File: src/rtl/dphy_tx_pkg.sv
// Shared types and constants for the D-PHY HS transmit path.
// Sequencer states, SoT sync byte and LP line-state encodings {DP,DN}.
package dphy_tx_pkg;

    typedef enum logic [2:0] {
        STOP,
        HS_RQST,
        HS_PREP,
        HS_ZERO,
        HS_SYNC,
        HS_DATA,
        HS_TRAIL,
        HS_EXIT
    } tx_state_e;

    localparam logic [7:0] SYNC_BYTE = 8'hB8;

    localparam logic [1:0] LP11 = 2'b11;
    localparam logic [1:0] LP01 = 2'b01;
    localparam logic [1:0] LP00 = 2'b00;

    // A timed state of n cycles loads its down counter with n-1.
    function automatic logic [7:0] tmr_init(input int n);
        return 8'(n - 1);
    endfunction

endpackage

File: src/rtl/hs_tx_timer.sv
// Loadable 8-bit down counter shared by all timed sequencer states.
// last_o exists only when HS_SYNC_INSERT_EN is undefined.
module hs_tx_timer (
    input  logic       clk_i,
    input  logic       rst_ni,
    input  logic       load_i,
    input  logic [7:0] val_i,
`ifndef HS_SYNC_INSERT_EN
    output logic       last_o,
`endif
    output logic       done_o
);

    logic [7:0] cnt_q;
    logic [7:0] cnt_d;

    // Load on state entry, otherwise count down and rest at zero.
    always_comb begin
        cnt_d = cnt_q;
        if (load_i) begin
            cnt_d = val_i;
        end else if (cnt_q != 8'd0) begin
            cnt_d = cnt_q - 8'd1;
        end
    end

    // Counter register.
    always_ff @(posedge clk_i or negedge rst_ni) begin
        if (!rst_ni) begin
            cnt_q <= 8'd0;
        end else begin
            cnt_q <= cnt_d;
        end
    end

    assign done_o = (cnt_q == 8'd0);

`ifndef HS_SYNC_INSERT_EN
    assign last_o = (cnt_q == 8'd1);
`endif

endmodule

File: src/rtl/hs_tx_sequencer.sv
// HS transmit sequencer for one D-PHY data lane (byte clock domain).
// HS_SYNC_INSERT_EN: when defined, the sequencer inserts the 0xB8 SoT byte.
module hs_tx_sequencer #(
    parameter int T_LPX        = 2,
    parameter int T_HS_PREPARE = 2,
    parameter int T_HS_ZERO    = 4,
    parameter int T_HS_TRAIL   = 2,
    parameter int T_HS_EXIT    = 3
) (
    input  logic       TX_BYTE_clk,
    input  logic       TX_rst_n,
    input  logic       TxRequestHS,
    input  logic [7:0] TxDataHS,
    output logic       TxReadyHS,
    output logic       Stopstate,
    output logic       LP_DP,
    output logic       LP_DN,
    output logic       HS_Enable,
    output logic [7:0] TX_BYTE_DATA
);

    import dphy_tx_pkg::*;

    localparam logic [7:0] LPX_INIT   = tmr_init(T_LPX);
    localparam logic [7:0] PREP_INIT  = tmr_init(T_HS_PREPARE);
    localparam logic [7:0] ZERO_INIT  = tmr_init(T_HS_ZERO);
    localparam logic [7:0] TRAIL_INIT = tmr_init(T_HS_TRAIL);
    localparam logic [7:0] EXIT_INIT  = tmr_init(T_HS_EXIT);

    tx_state_e  state_q, state_d;
    logic [1:0] lp_q, lp_d;
    logic       en_q, en_d;
    logic       rdy_q, rdy_d;
    logic       stop_q, stop_d;
    logic [7:0] data_q, data_d;

    logic       tmr_load;
    logic [7:0] tmr_val;
    logic       tmr_done;
`ifndef HS_SYNC_INSERT_EN
    logic       tmr_last;
`endif

    // Trail repeats the inverse of the last serial bit (MSB, sent last).
    logic [7:0] trail_byte;
    assign trail_byte = {8{~data_q[7]}};

    hs_tx_timer u_timer (
        .clk_i  (TX_BYTE_clk),
        .rst_ni (TX_rst_n),
        .load_i (tmr_load),
        .val_i  (tmr_val),
`ifndef HS_SYNC_INSERT_EN
        .last_o (tmr_last),
`endif
        .done_o (tmr_done)
    );

    // Next-state and next-output decode; a dropped request wins over timing.
    always_comb begin
        state_d  = state_q;
        lp_d     = lp_q;
        en_d     = en_q;
        rdy_d    = rdy_q;
        stop_d   = stop_q;
        data_d   = data_q;
        tmr_load = 1'b0;
        tmr_val  = 8'd0;
        unique case (state_q)
            STOP: begin
                if (TxRequestHS) begin
                    state_d  = HS_RQST;
                    lp_d     = LP01;
                    stop_d   = 1'b0;
                    tmr_load = 1'b1;
                    tmr_val  = LPX_INIT;
                end
            end
            HS_RQST: begin
                if (!TxRequestHS) begin
                    state_d  = HS_EXIT;
                    lp_d     = LP11;
                    tmr_load = 1'b1;
                    tmr_val  = EXIT_INIT;
                end else if (tmr_done) begin
                    state_d  = HS_PREP;
                    lp_d     = LP00;
                    tmr_load = 1'b1;
                    tmr_val  = PREP_INIT;
                end
            end
            HS_PREP: begin
                if (!TxRequestHS) begin
                    state_d  = HS_EXIT;
                    lp_d     = LP11;
                    tmr_load = 1'b1;
                    tmr_val  = EXIT_INIT;
                end else if (tmr_done) begin
                    state_d  = HS_ZERO;
                    en_d     = 1'b1;
                    data_d   = 8'h00;
                    tmr_load = 1'b1;
                    tmr_val  = ZERO_INIT;
                end
            end
            HS_ZERO: begin
                if (!TxRequestHS) begin
                    state_d  = HS_TRAIL;
                    rdy_d    = 1'b0;
                    data_d   = trail_byte;
                    tmr_load = 1'b1;
                    tmr_val  = TRAIL_INIT;
                end else if (tmr_done) begin
`ifdef HS_SYNC_INSERT_EN
                    state_d = HS_SYNC;
                    data_d  = SYNC_BYTE;
                    rdy_d   = 1'b1;
`else
                    state_d = HS_DATA;
                    data_d  = TxDataHS;
`endif
                end
`ifndef HS_SYNC_INSERT_EN
                else if (tmr_last) begin
                    rdy_d = 1'b1;
                end
`endif
            end
`ifdef HS_SYNC_INSERT_EN
            HS_SYNC: begin
                if (!TxRequestHS) begin
                    state_d  = HS_TRAIL;
                    rdy_d    = 1'b0;
                    data_d   = trail_byte;
                    tmr_load = 1'b1;
                    tmr_val  = TRAIL_INIT;
                end else begin
                    state_d = HS_DATA;
                    data_d  = TxDataHS;
                end
            end
`endif
            HS_DATA: begin
                if (!TxRequestHS) begin
                    state_d  = HS_TRAIL;
                    rdy_d    = 1'b0;
                    data_d   = trail_byte;
                    tmr_load = 1'b1;
                    tmr_val  = TRAIL_INIT;
                end else begin
                    data_d = TxDataHS;
                end
            end
            HS_TRAIL: begin
                if (tmr_done) begin
                    state_d  = HS_EXIT;
                    en_d     = 1'b0;
                    data_d   = 8'h00;
                    lp_d     = LP11;
                    tmr_load = 1'b1;
                    tmr_val  = EXIT_INIT;
                end
            end
            HS_EXIT: begin
                if (tmr_done) begin
                    state_d = STOP;
                    stop_d  = 1'b1;
                end
            end
            default: begin
                state_d = STOP;
                lp_d    = LP11;
                en_d    = 1'b0;
                rdy_d   = 1'b0;
                stop_d  = 1'b1;
                data_d  = 8'h00;
            end
        endcase
    end

    // State and registered outputs; reset drops the lane straight to LP-11.
    always_ff @(posedge TX_BYTE_clk or negedge TX_rst_n) begin
        if (!TX_rst_n) begin
            state_q <= STOP;
            lp_q    <= LP11;
            en_q    <= 1'b0;
            rdy_q   <= 1'b0;
            stop_q  <= 1'b1;
            data_q  <= 8'h00;
        end else begin
            state_q <= state_d;
            lp_q    <= lp_d;
            en_q    <= en_d;
            rdy_q   <= rdy_d;
            stop_q  <= stop_d;
            data_q  <= data_d;
        end
    end

    assign LP_DP        = lp_q[1];
    assign LP_DN        = lp_q[0];
    assign HS_Enable    = en_q;
    assign TxReadyHS    = rdy_q;
    assign Stopstate    = stop_q;
    assign TX_BYTE_DATA = data_q;

endmodule

File: config.mk
export PLATFORM = ihp-sg13g2
export DESIGN_NAME = hs_tx_sequencer
export DESIGN_NICKNAME = d
export VERILOG_FILES = /design/src/rtl/dphy_tx_pkg.sv /design/src/rtl/hs_tx_timer.sv /design/src/rtl/hs_tx_sequencer.sv
export SDC_FILE = /design/constraint.sdc
export NUM_CORES = 1
export LEC_CHECK = 0
export BUFFER_PORTS_ARGS = -buffer_cell sg13g2_buf_2
export CORE_MARGIN = 25
export CORE_UTILIZATION = 55
export CTS_BUF_LIST = sg13g2_buf_8
export DETAILED_ROUTE_END_ITERATION = 8
export GPL_TIMING_DRIVEN = 0
export PLACE_DENSITY = 0.8
export SYNTH_ARGS = -nofsm -noshare
export SYNTH_HDL_FRONTEND = slang
export SYNTH_SLANG_ARGS = --single-unit
File: constraint.sdc
create_clock -name TX_BYTE_clk -period 1.8 [get_ports TX_BYTE_clk]
set_clock_uncertainty 0.2 [all_clocks]
set_input_delay 0.54 -clock TX_BYTE_clk [delete_from_list [all_inputs] [get_ports TX_BYTE_clk]]
set_output_delay 0.54 -clock TX_BYTE_clk [all_outputs]
set_load 0.02 [all_outputs]
==> metrics.csv, run 1 <==
stage,metric,value,unit
status,status,"finished, final reports clean",
setup_path,reg2reg_from,u_timer.cnt_q[0]$_DFFE_PN0P_,
logic_synthesis,syn-mean-instance-area,15.0,sq um
timing,rsz0062_at_grt,no,
floorplan,die_h,120,um
cells_and_area,num-nets-final,234,
timing,period_share,93.7,%
routing,dr_total_vias,1531,
setup_path,crit_chain,buf_2 -> buf_1 -> buf_2 -> buf_1 -> buf_1 -> a21oi_1 -> a221oi_1 -> nor2b_1,
setup_path,reg2regPathDepth,8,
placed_design,place.gp.congestion,0.516,
timing,worst_pin_slew,255,ps
clock_network,hold_buffers,0,
global_route,grt_pass1_wl,9470,um
placed_design,numPlacedInstances,215,
power,comb_power_share,43.5,%
timing,maxSlewHeadroom,89.8,%
global_route,gr-total-overflow,0,
setup_path,cp-startpoint,TxRequestHS,
setup_path,crit_top_cell,buf_1,
routing,ant_nets,0,
setup_path,start_kind,primary input,
power,power_density,787,nW/um^2
routing,route.detailed.drc,0,
logic_synthesis,synth_comb_area_leader,simple AND/OR/NAND/NOR gates,
power,p_clk_share,13.7,%
setup_path,worstSetupEndpointType,flop,
global_route,grt_max_degree,9,
cells_and_area,final_core_util,66.4,%
setup_path,crit_end,Stopstate$_DFFE_PN1P_,
logic_synthesis,synth-seq-cells,24,
logic_synthesis,synth_cell_types,31,
logic_synthesis,yosysTopAreaCell,dfrbpq_1,
clock_network,cts_buffers,5,
setup_path,worst-setup-path-type,in -> reg,
clock_network,clock_latency,140,ps
clock_network,root_buffer,buf_8,
clock_network,clk_path_buf_depth,2,
timing,hold_violations,0,
setup_path,slowest_stage,buf_1,
clock_network,cts_tree,built,
floorplan,io_pins,24,
clock_network,h-tree-depth,2,
setup_path,r2r_setup_slack,150,ps
min_path,hold_class,reg -> reg,
clock_network,cts.clk_slew.worst_paths,30,ps
global_route,grt_pass1_vias,1464,
logic_synthesis,netlist_top_cells_area,"dfrbpq_1 44%, a21o_1 5.7%, nor2b_1 5.4%",
logic_synthesis,yosys.area_share.simple,30.5,%
setup_path,worstPathMaxFanout,8,
power,p_int,1620,uW
floorplan,dieWidth,120,um
cells_and_area,antenna_cells,0,
power,swShare,34.0,%
routing,wl_per_cell,27.2,um
cells_and_area,fillers,254,
cells_and_area,fin_cells,221,
global_route,antenna_found_initial,0,
setup_path,cp_top_family,buffers and inverters,
logic_synthesis,synth_top_area_share,43.9,%
floorplan,start_util,56.9,%
logic_synthesis,yosysSeqAreaShare,43.9,%
floorplan,taps,0,
logic_synthesis,synth_nets,190,
logic_synthesis,synth_xor_area_share,1.08,%
logic_synthesis,synth_area,2680,sq um
clock_network,cts_sinks,24,
routing,drt_pass1_iterations,4,
flow_run,maxCapViolCount,0,
timing,fmax,0.593,GHz
timing,drv_fanout,0,
timing,min_period,1690,ps
logic_synthesis,synth_compound_area_share,18.6,%
setup_path,cp.arrival,1500,ps
timing,drv_slew,0,
logic_synthesis,yosys_warnings,1,
cells_and_area,area_delta_synth_final,16.7,%
floorplan,die_area,14300,sq um
power,power_frac_seq,42.7,%
power,switchingPower,836,uW
setup_path,path_depth,8,
placed_design,port_buffers,23,
power,vdd_drop_max,7.80,mV
logic_synthesis,syn-instance-count,179,
setup_path,critical_path_required,1610,ps
floorplan,placementRows,18,
setup_path,critPathMaxStageDelay,180,ps
global_route,grt_usage,5.93,%
timing,setup_violations,0,
routing,drt-initial-drc-count,163,
routing,viasPerCell,6.93,
placed_design,dp_hpwl,4550,um
cells_and_area,drive_gt1_share,19.0,%
power,p_leak,0.113,uW
logic_synthesis,synthMuxAreaShare,0.678,%
routing,finalWirelength,6010,um
floorplan,core,4700,sq um
setup_path,crit_buf_inv,5,
setup_path,rr_endpoint,u_timer.cnt_q[1]$_DFFE_PN0P_,
-- flip-flops by register name, indices dropped and copies added, names as in the netlist --
signal	cells
state_q	3
Stopstate	1
HS_Enable	1
TxReadyHS	1
u_timer.cnt_q	8
lp_q	2
TX_BYTE_DATA	8
-- cells in the final DEF (no fill, tap or decap), types with 3 or more instances in the layout --
cell type   n
a21o_1     12
a21oi_1    14
a221oi_1    5
buf_1      19
buf_2      28
buf_8       5
dfrbpq_1   24
inv_1       7
nand2_1     8
nand2b_1    8
nand3_1     9
nand4_1     3
nor2_1     13
nor2b_1    16
nor3_1     12
nor4_1      4
o21ai_1    12
or2_1       3
-- per-stage QoR --
stage	power [uW]	setup TNS (ps)	area, sq um	hold WS (ps)	setup WS [ps]
floorplan	1760	0	2680	79.8	321
global placement	2010	0	2880	95.0	32.6
detailed placement	2090	-612	2980	98.9	-94.7
CTS	2430	0	3100	107	28.5
global route	2610	0	3120	122	21.4
finish	2460	0	3120	109	113
-- power by group through the flow --
stage                     sequential [uW]  clock, uW  combinational (uW)
after floorplan                      1090          0                 666
after global placement               1050          0                 965
after detailed placement             1060          0                1030
after CTS                            1050        342                1040
after global routing                 1070        360                1180
final                                1050        337                1070
-- routing by layer --
metal	wire (um)	global-route usage (%)
Metal3	2410	8.23
Metal5	0	0
Metal2	3070	16.0
Metal4	537	0.531
-- cell usage after synthesis --
| library cell | n |
|---|---|
| nand3b_1 | 1 |
| nand2_2 | 1 |
| nand3_1 | 9 |
| or3_1 | 1 |
| mux2_1 | 1 |
| nor3_1 | 12 |
| nor4_1 | 5 |
| and3_1 | 1 |
| inv_1 | 7 |
| xor2_1 | 2 |
| nor2b_1 | 16 |
| buf_1 | 7 |
| or4_2 | 2 |
| a21o_1 | 12 |
| a22oi_1 | 2 |
| or2_1 | 3 |
| dfrbpq_1 | 24 |
| buf_2 | 4 |
| or3_2 | 1 |
| buf_4 | 1 |
| a21oi_1 | 14 |
| o21ai_1 | 12 |
| or4_1 | 1 |
| and2_1 | 1 |
| nor4_2 | 1 |
| a21oi_2 | 1 |
| a221oi_1 | 5 |
| nand4_1 | 3 |
| nand2b_1 | 8 |
| nand2_1 | 8 |
| nor2_1 | 13 |
-- cell type report --
class,count,area (sq um),share of cell area (%)
Multi-Input combinational cell,136,1370,43.9
Buffer,12,102,3.25
Sequential cell,24,1180,37.6
Inverter,7,38.1,1.22
Timing Repair Buffer,37,319,10.2
Clock buffer,5,118,3.77
-- cell families after synthesis --
group	after synthesis
simple gates	87
compound gates	46
mux	1
buf+inv	19
flops	24
xor+xnor	2
-- what timing repair did --
action	4_1_cts	5_1_grt
setup buffers	0	1
endpoints found under the setup margin	0	9
resized for setup	0	2
-- how the worst min path moves through the flow --
stage / start / endpoint / depth (start not counted)
2_1_floorplan: lp_q[0]$_DFFE_PN1P_ / lp_q[0]$_DFFE_PN1P_ / 2
3_3_place_gp: lp_q[0]$_DFFE_PN1P_ / lp_q[0]$_DFFE_PN1P_ / 2
3_5_place_dp: TxReadyHS$_DFFE_PN0P_ / TxReadyHS$_DFFE_PN0P_ / 2
4_1_cts: TxReadyHS$_DFFE_PN0P_ / TxReadyHS$_DFFE_PN0P_ / 2
5_1_grt: TX_BYTE_DATA[4]$_DFFE_PN0P_ / TX_BYTE_DATA[4]$_DFFE_PN0P_ / 1
6_report: TX_BYTE_DATA[6]$_DFFE_PN0P_ / TX_BYTE_DATA[6]$_DFFE_PN0P_ / 1
Note: power is estimated with default switching activity, not from simulation.
==> run 2: changes to the inputs <==
--- a/config.mk
+++ b/config.mk
@@ -5,7 +5,7 @@
 export SDC_FILE = /design/constraint.sdc
 export NUM_CORES = 1
 export LEC_CHECK = 0
-export BUFFER_PORTS_ARGS = -buffer_cell sg13g2_buf_2
+export BUFFER_PORTS_ARGS = -buffer_cell sg13g2_buf_1
 export CORE_MARGIN = 25
 export CORE_UTILIZATION = 55
 export CTS_BUF_LIST = sg13g2_buf_8
==> metrics.csv, run 2 (synthesized netlist as in run 1, its figures left out) <==
stage,metric,value,unit
global_route,grt_max_degree,9,
routing,ant_nets,0,
floorplan,start_util,56.9,%
clock_network,cts_tree,built,
min_path,hp-start,lp_q[0]$_DFFE_PN1P_,
routing,drt_pass1_iterations,4,
power,total_power,2440,uW
setup_path,worstSetupEndpointType,flop,
placed_design,port_buffers,23,
global_route,antenna_found_initial,0,
flow_run,maxCapViolCount,0,
timing,worst_pin_slew,233,ps
routing,wl_metal2,2990,um
routing,wl_per_cell,26.4,um
setup_path,crit_buf_inv,4,
clock_network,root_buffer,buf_8,
clock_network,clk_path_buf_depth,2,
floorplan,taps,0,
timing,min_period,1710,ps
timing,postLayoutSetupSlackWorst,93.4,ps
clock_network,cts_sinks,24,
cells_and_area,drive_gt1_share,9.05,%
setup_path,r2r_setup_slack,90,ps
cells_and_area,final_common_cell,buf_1,
clock_network,clock_latency,140,ps
routing,dr_total_vias,1481,
placed_design,place.gp.congestion,0.516,
setup_path,cp.arrival,1520,ps
setup_path,crit_chain,buf_4 -> buf_1 -> nor4_2 -> buf_2 -> buf_1 -> a21oi_1 -> nor4_1 -> nand3_1,
global_route,grt_usage,5.75,%
clock_network,cts_buffers,5,
floorplan,placementRows,18,
setup_path,reg2regPathDepth,8,
cells_and_area,area_delta_synth_final,15.3,%
setup_path,worstPathMaxFanout,8,
routing,dr_wl_metal3,2310,um
global_route,grt_pass1_vias,1371,
clock_network,cts.clk_slew.worst_paths,30,ps
floorplan,dieWidth,120,um
min_path,hold_class,reg -> reg,
floorplan,die_h,120,um
routing,route.detailed.drc,0,
power,power_density,790,nW/um^2
setup_path,worst-setup-path-type,reg -> reg,
timing,drv_slew,0,
setup_path,reg2reg_from,u_timer.cnt_q[0]$_DFFE_PN0P_,
routing,finalWirelength,5830,um
clock_network,h-tree-depth,2,
timing,holdWs,98.3,ps
timing,fmax,0.586,GHz
routing,drt-initial-drc-count,230,
power,vdd_drop_max,5.27,mV
global_route,gr-total-overflow,0,
floorplan,io_pins,24,
clock_network,hold_buffers,0,
timing,maxSlewHeadroom,90.7,%
setup_path,cp_top_family,buffers and inverters,
timing,period_share,94.8,%
cells_and_area,final_cell_mix,"41 x buf_1, 24 x dfrbpq_1, 16 x nor2b_1",
min_path,min_to,lp_q[0]$_DFFE_PN1P_,
timing,hold_violations,0,
routing,wl_metal4,516,um
placed_design,dp_hpwl,4470,um
floorplan,die_area,14300,sq um
setup_path,start_kind,flop,
timing,setup_violations,0,
setup_path,rr_endpoint,u_timer.cnt_q[0]$_DFFE_PN0P_,
timing,drv_fanout,0,
placed_design,dpl_worst_slack,-137,ps
status,status,"finished, final reports clean",
min_path,holdPathStages,2,
setup_path,critical_path_required,1610,ps
cells_and_area,num-nets-final,234,
setup_path,slowest_stage,nor4_1,
power,p_leak,0.117,uW
global_route,grt_pass1_wl,9120,um
floorplan,core,4700,sq um
cells_and_area,final_core_util,65.6,%
cells_and_area,antenna_cells,0,
setup_path,critPathMaxStageDelay,220,ps
routing,viasPerCell,6.70,
setup_path,crit_top_cell,buf_1,
## run 2: cell types whose count changed in the layout (fill, tap and decap cells not counted)
cell	change
buf_2	-22
buf_1	+22
## run 2: worst max-delay path by stage
stage / start / to / slack (ps) / cells after the start
after CTS: TxRequestHS / u_timer.cnt_q[0]$_DFFE_PN0P_ / 1 / 8
after floorplan: TxRequestHS / u_timer.cnt_q[2]$_DFFE_PN0P_ / 320 / 5
final: u_timer.cnt_q[0]$_DFFE_PN0P_ / u_timer.cnt_q[0]$_DFFE_PN0P_ / 90 / 8
after detailed placement: TxRequestHS / u_timer.cnt_q[5]$_DFFE_PN0P_ / -140 / 7
after global placement: TxRequestHS / u_timer.cnt_q[4]$_DFFE_PN0P_ / 10 / 6
after global routing: u_timer.cnt_q[0]$_DFFE_PN0P_ / u_timer.cnt_q[0]$_DFFE_PN0P_ / -2 / 8
## run 2: repair_timing
item / in CTS / in global routing
setup buffers: 0 / 1
gates resized for setup: 0 / 3
setup endpoints to repair: 0 / 12
## run 2: cell type report
class                           count  area [sq um]
Buffer                             12           102
Clock buffer                        5           118
Fill cell                         235          1620
Inverter                            7          38.1
Multi-Input combinational cell    136          1370
Sequential cell                    24          1180
Timing Repair Buffer               37           279
## run 2: layer usage
layer	part of all wire, %	global-route usage, %	vias to the layer above
Metal3	40	7.67	89
Metal2	51	16.4	649
Metal1	-	-	741
Metal4	8.9	0	2
Metal5	0.29	0	-
## run 2: metrics by stage
step	std cells	TNS, ps	cell area, sq um
2_1_floorplan	179	0	2680
3_3_place_gp	202	0	2840
3_5_place_dp	215	-1210	2940
4_1_cts	220	0	3060
5_1_grt	221	-2.48	3080
6_report	221	0	3080
## run 2: where the power goes
part / internal [uW] / switching [uW]
logic: 410 / 644
clock network: 205 / 131
registers: 984 / 63.3
total: 1600 / 839
## run 2: tightest hold or removal path: stages, from the launching register on
cell and delay (ps):
dfrbpq_1 180, o21ai_1 40, o21ai_1 50
==> run 3: changes to the inputs <==
--- a/config.mk
+++ b/config.mk
@@ -11,7 +11,7 @@
 export CTS_BUF_LIST = sg13g2_buf_8
 export DETAILED_ROUTE_END_ITERATION = 8
 export GPL_TIMING_DRIVEN = 0
-export PLACE_DENSITY = 0.8
+export PLACE_DENSITY = 0.82
 export SYNTH_ARGS = -nofsm -noshare
 export SYNTH_HDL_FRONTEND = slang
 export SYNTH_SLANG_ARGS = --single-unit
==> metrics.csv, run 3 (synthesized netlist as in run 1, its figures left out) <==
stage,metric,value,unit
floorplan,die_area,14300,sq um
routing,dr_total_vias,1466,
global_route,grt_usage,5.72,%
floorplan,start_util,56.9,%
placed_design,port_buffers,23,
cells_and_area,drive_gt1_share,9.09,%
routing,route.detailed.drc,0,
cells_and_area,antenna_cells,0,
cells_and_area,register_area,1180,sq um
floorplan,core,4700,sq um
routing,ant_nets,0,
timing,postLayoutSetupSlackWorst,178,ps
global_route,grt_pass1_wl,9040,um
setup_path,reg2reg_from,u_timer.cnt_q[0]$_DFFE_PN0P_,
setup_path,critPathMaxStageDelay,180,ps
global_route,use_metal3,8.03,%
timing,setup_violations,0,
min_path,hold_class,reg -> reg,
global_route,antenna_found_initial,0,
placed_design,dpl_worst_slack,-107,ps
setup_path,r2r_setup_slack,180,ps
global_route,grtUsagemetal4,0.464,%
setup_path,cp.arrival,1450,ps
floorplan,dieWidth,120,um
timing,rsz0062_at_grt,no,
placed_design,postPlaceCellArea,2930,sq um
placed_design,place.gp.congestion,0.521,
timing,drv_fanout,0,
setup_path,critical_path_required,1630,ps
power,vdd_drop_max,8.35,mV
global_route,grt_pass1_vias,1408,
min_path,min_to,TX_BYTE_DATA[2]$_DFFE_PN0P_,
cells_and_area,final_area,3080,sq um
floorplan,taps,0,
global_route,grt_most_used_layer,Metal2,
global_route,grt_util_metal2,15.3,%
timing,drv_slew,0,
min_path,holdPathStages,1,
setup_path,reg2regPathDepth,8,
cells_and_area,multi_input_area,1370,sq um
setup_path,worstPathMaxFanout,8,
flow_run,maxCapViolCount,0,
timing,hold_violations,0,
clock_network,h-tree-depth,2,
power,power_density,783,nW/um^2
timing,holdWs,106,ps
clock_network,cts_buffers,5,
timing,worst_pin_slew,247,ps
setup_path,start_kind,flop,
setup_path,crit_chain,buf_4 -> buf_1 -> nor4_2 -> buf_2 -> buf_1 -> a21oi_2 -> nor3_1 -> a21o_1,
power,p_leak,0.119,uW
floorplan,io_pins,24,
cells_and_area,final_cell_mix,"40 x buf_1, 24 x dfrbpq_1, 16 x nor2b_1",
setup_path,worstSetupEndpointType,flop,
floorplan,placementRows,18,
setup_path,slowest_stage,nor4_2,
power,total_power,2410,uW
setup_path,worst-setup-path-type,reg -> reg,
placed_design,dp_hpwl,4480,um
timing,fmax,0.617,GHz
clock_network,hold_buffers,0,
cells_and_area,num-nets-final,233,
routing,wl_per_cell,25.7,um
routing,viasPerCell,6.66,
timing,min_period,1620,ps
cells_and_area,area_delta_synth_final,15.0,%
floorplan,die_h,120,um
min_path,hp-start,TX_BYTE_DATA[2]$_DFFE_PN0P_,
clock_network,cts_tree,built,
cells_and_area,fillers,241,
global_route,grt_max_degree,9,
clock_network,cts_sinks,24,
setup_path,rr_endpoint,TX_BYTE_DATA[7]$_DFFE_PN0P_,
status,status,"finished, final reports clean",
routing,drt-initial-drc-count,198,
cells_and_area,final_common_cell,buf_1,
clock_network,clk_path_buf_depth,2,
clock_network,clock_latency,140,ps
global_route,gr-total-overflow,0,
routing,drt_pass1_iterations,4,
timing,fin_setup_tns,0,ps
routing,finalWirelength,5650,um
timing,maxSlewHeadroom,90.1,%
setup_path,crit_top_cell,buf_1,
timing,period_share,90.1,%
clock_network,root_buffer,buf_8,
clock_network,cts.clk_slew.worst_paths,30,ps
==> run 3: changes by cell type in the layout (fill, tap and decap cells not counted) <==
cell	change
buf_1	-1
==> run 3: routing by layer <==
layer   part of all wire (%)  routed length [um]
Metal2                    50                2820
Metal5                  0.21                  12
Metal4                   9.6                 544
Metal3                    40                2280
==> run 3: repair_timing <==
item                                    4_1_cts  5_1_grt
setup buffers                                 0        1
resized for setup                             0        3
endpoints found under the setup margin        0       10
endpoints found under the hold margin         0        0
==> run 3: layout make-up <==
cell class | instances | share of cell area, %
Inverter | 7 | 1.24
Clock buffer | 5 | 3.83
Timing Repair Buffer | 36 | 8.84
Multi-Input combinational cell | 136 | 44.6
Buffer | 12 | 3.30
Sequential cell | 24 | 38.2
==> run 3: metrics by stage <==
step / instances / utilization [%]
after floorplan: 179 / -
after global placement: 202 / 60.5
after detailed placement: 214 / 62.3
after CTS: 219 / 64.8
after global routing: 220 / 65.4
final: 220 / 65.4
==> run 3: worst max-delay path by stage <==
| stage | from | to | slack [ps] | cells after the start |
|---|---|---|---|---|
| after global placement | TxRequestHS | u_timer.cnt_q[2]$_DFFE_PN0P_ | -30 | 6 |
| after floorplan | TxRequestHS | u_timer.cnt_q[2]$_DFFE_PN0P_ | 320 | 5 |
| after CTS | TxRequestHS | u_timer.cnt_q[2]$_DFFE_PN0P_ | 10 | 7 |
| final | u_timer.cnt_q[0]$_DFFE_PN0P_ | TX_BYTE_DATA[7]$_DFFE_PN0P_ | 180 | 8 |
| after detailed placement | TxRequestHS | u_timer.cnt_q[2]$_DFFE_PN0P_ | -110 | 7 |
| after global routing | u_timer.cnt_q[0]$_DFFE_PN0P_ | u_timer.cnt_q[0]$_DFFE_PN0P_ | 60 | 8 |
==> run 3: worst max-delay path: cells and delay by family, from the launching register on <==
family          cells  cell delay [ps]
compound gates      2              280
simple gates        2              330
flops               1              170
buf+inv             4              530
==> run 3: report_power, final <==
group          internal (uW)  total, uW  switching, uW
clock network            205        336            131
registers                984       1050           62.9
logic                    409       1030            616
total                   1600       2410            810
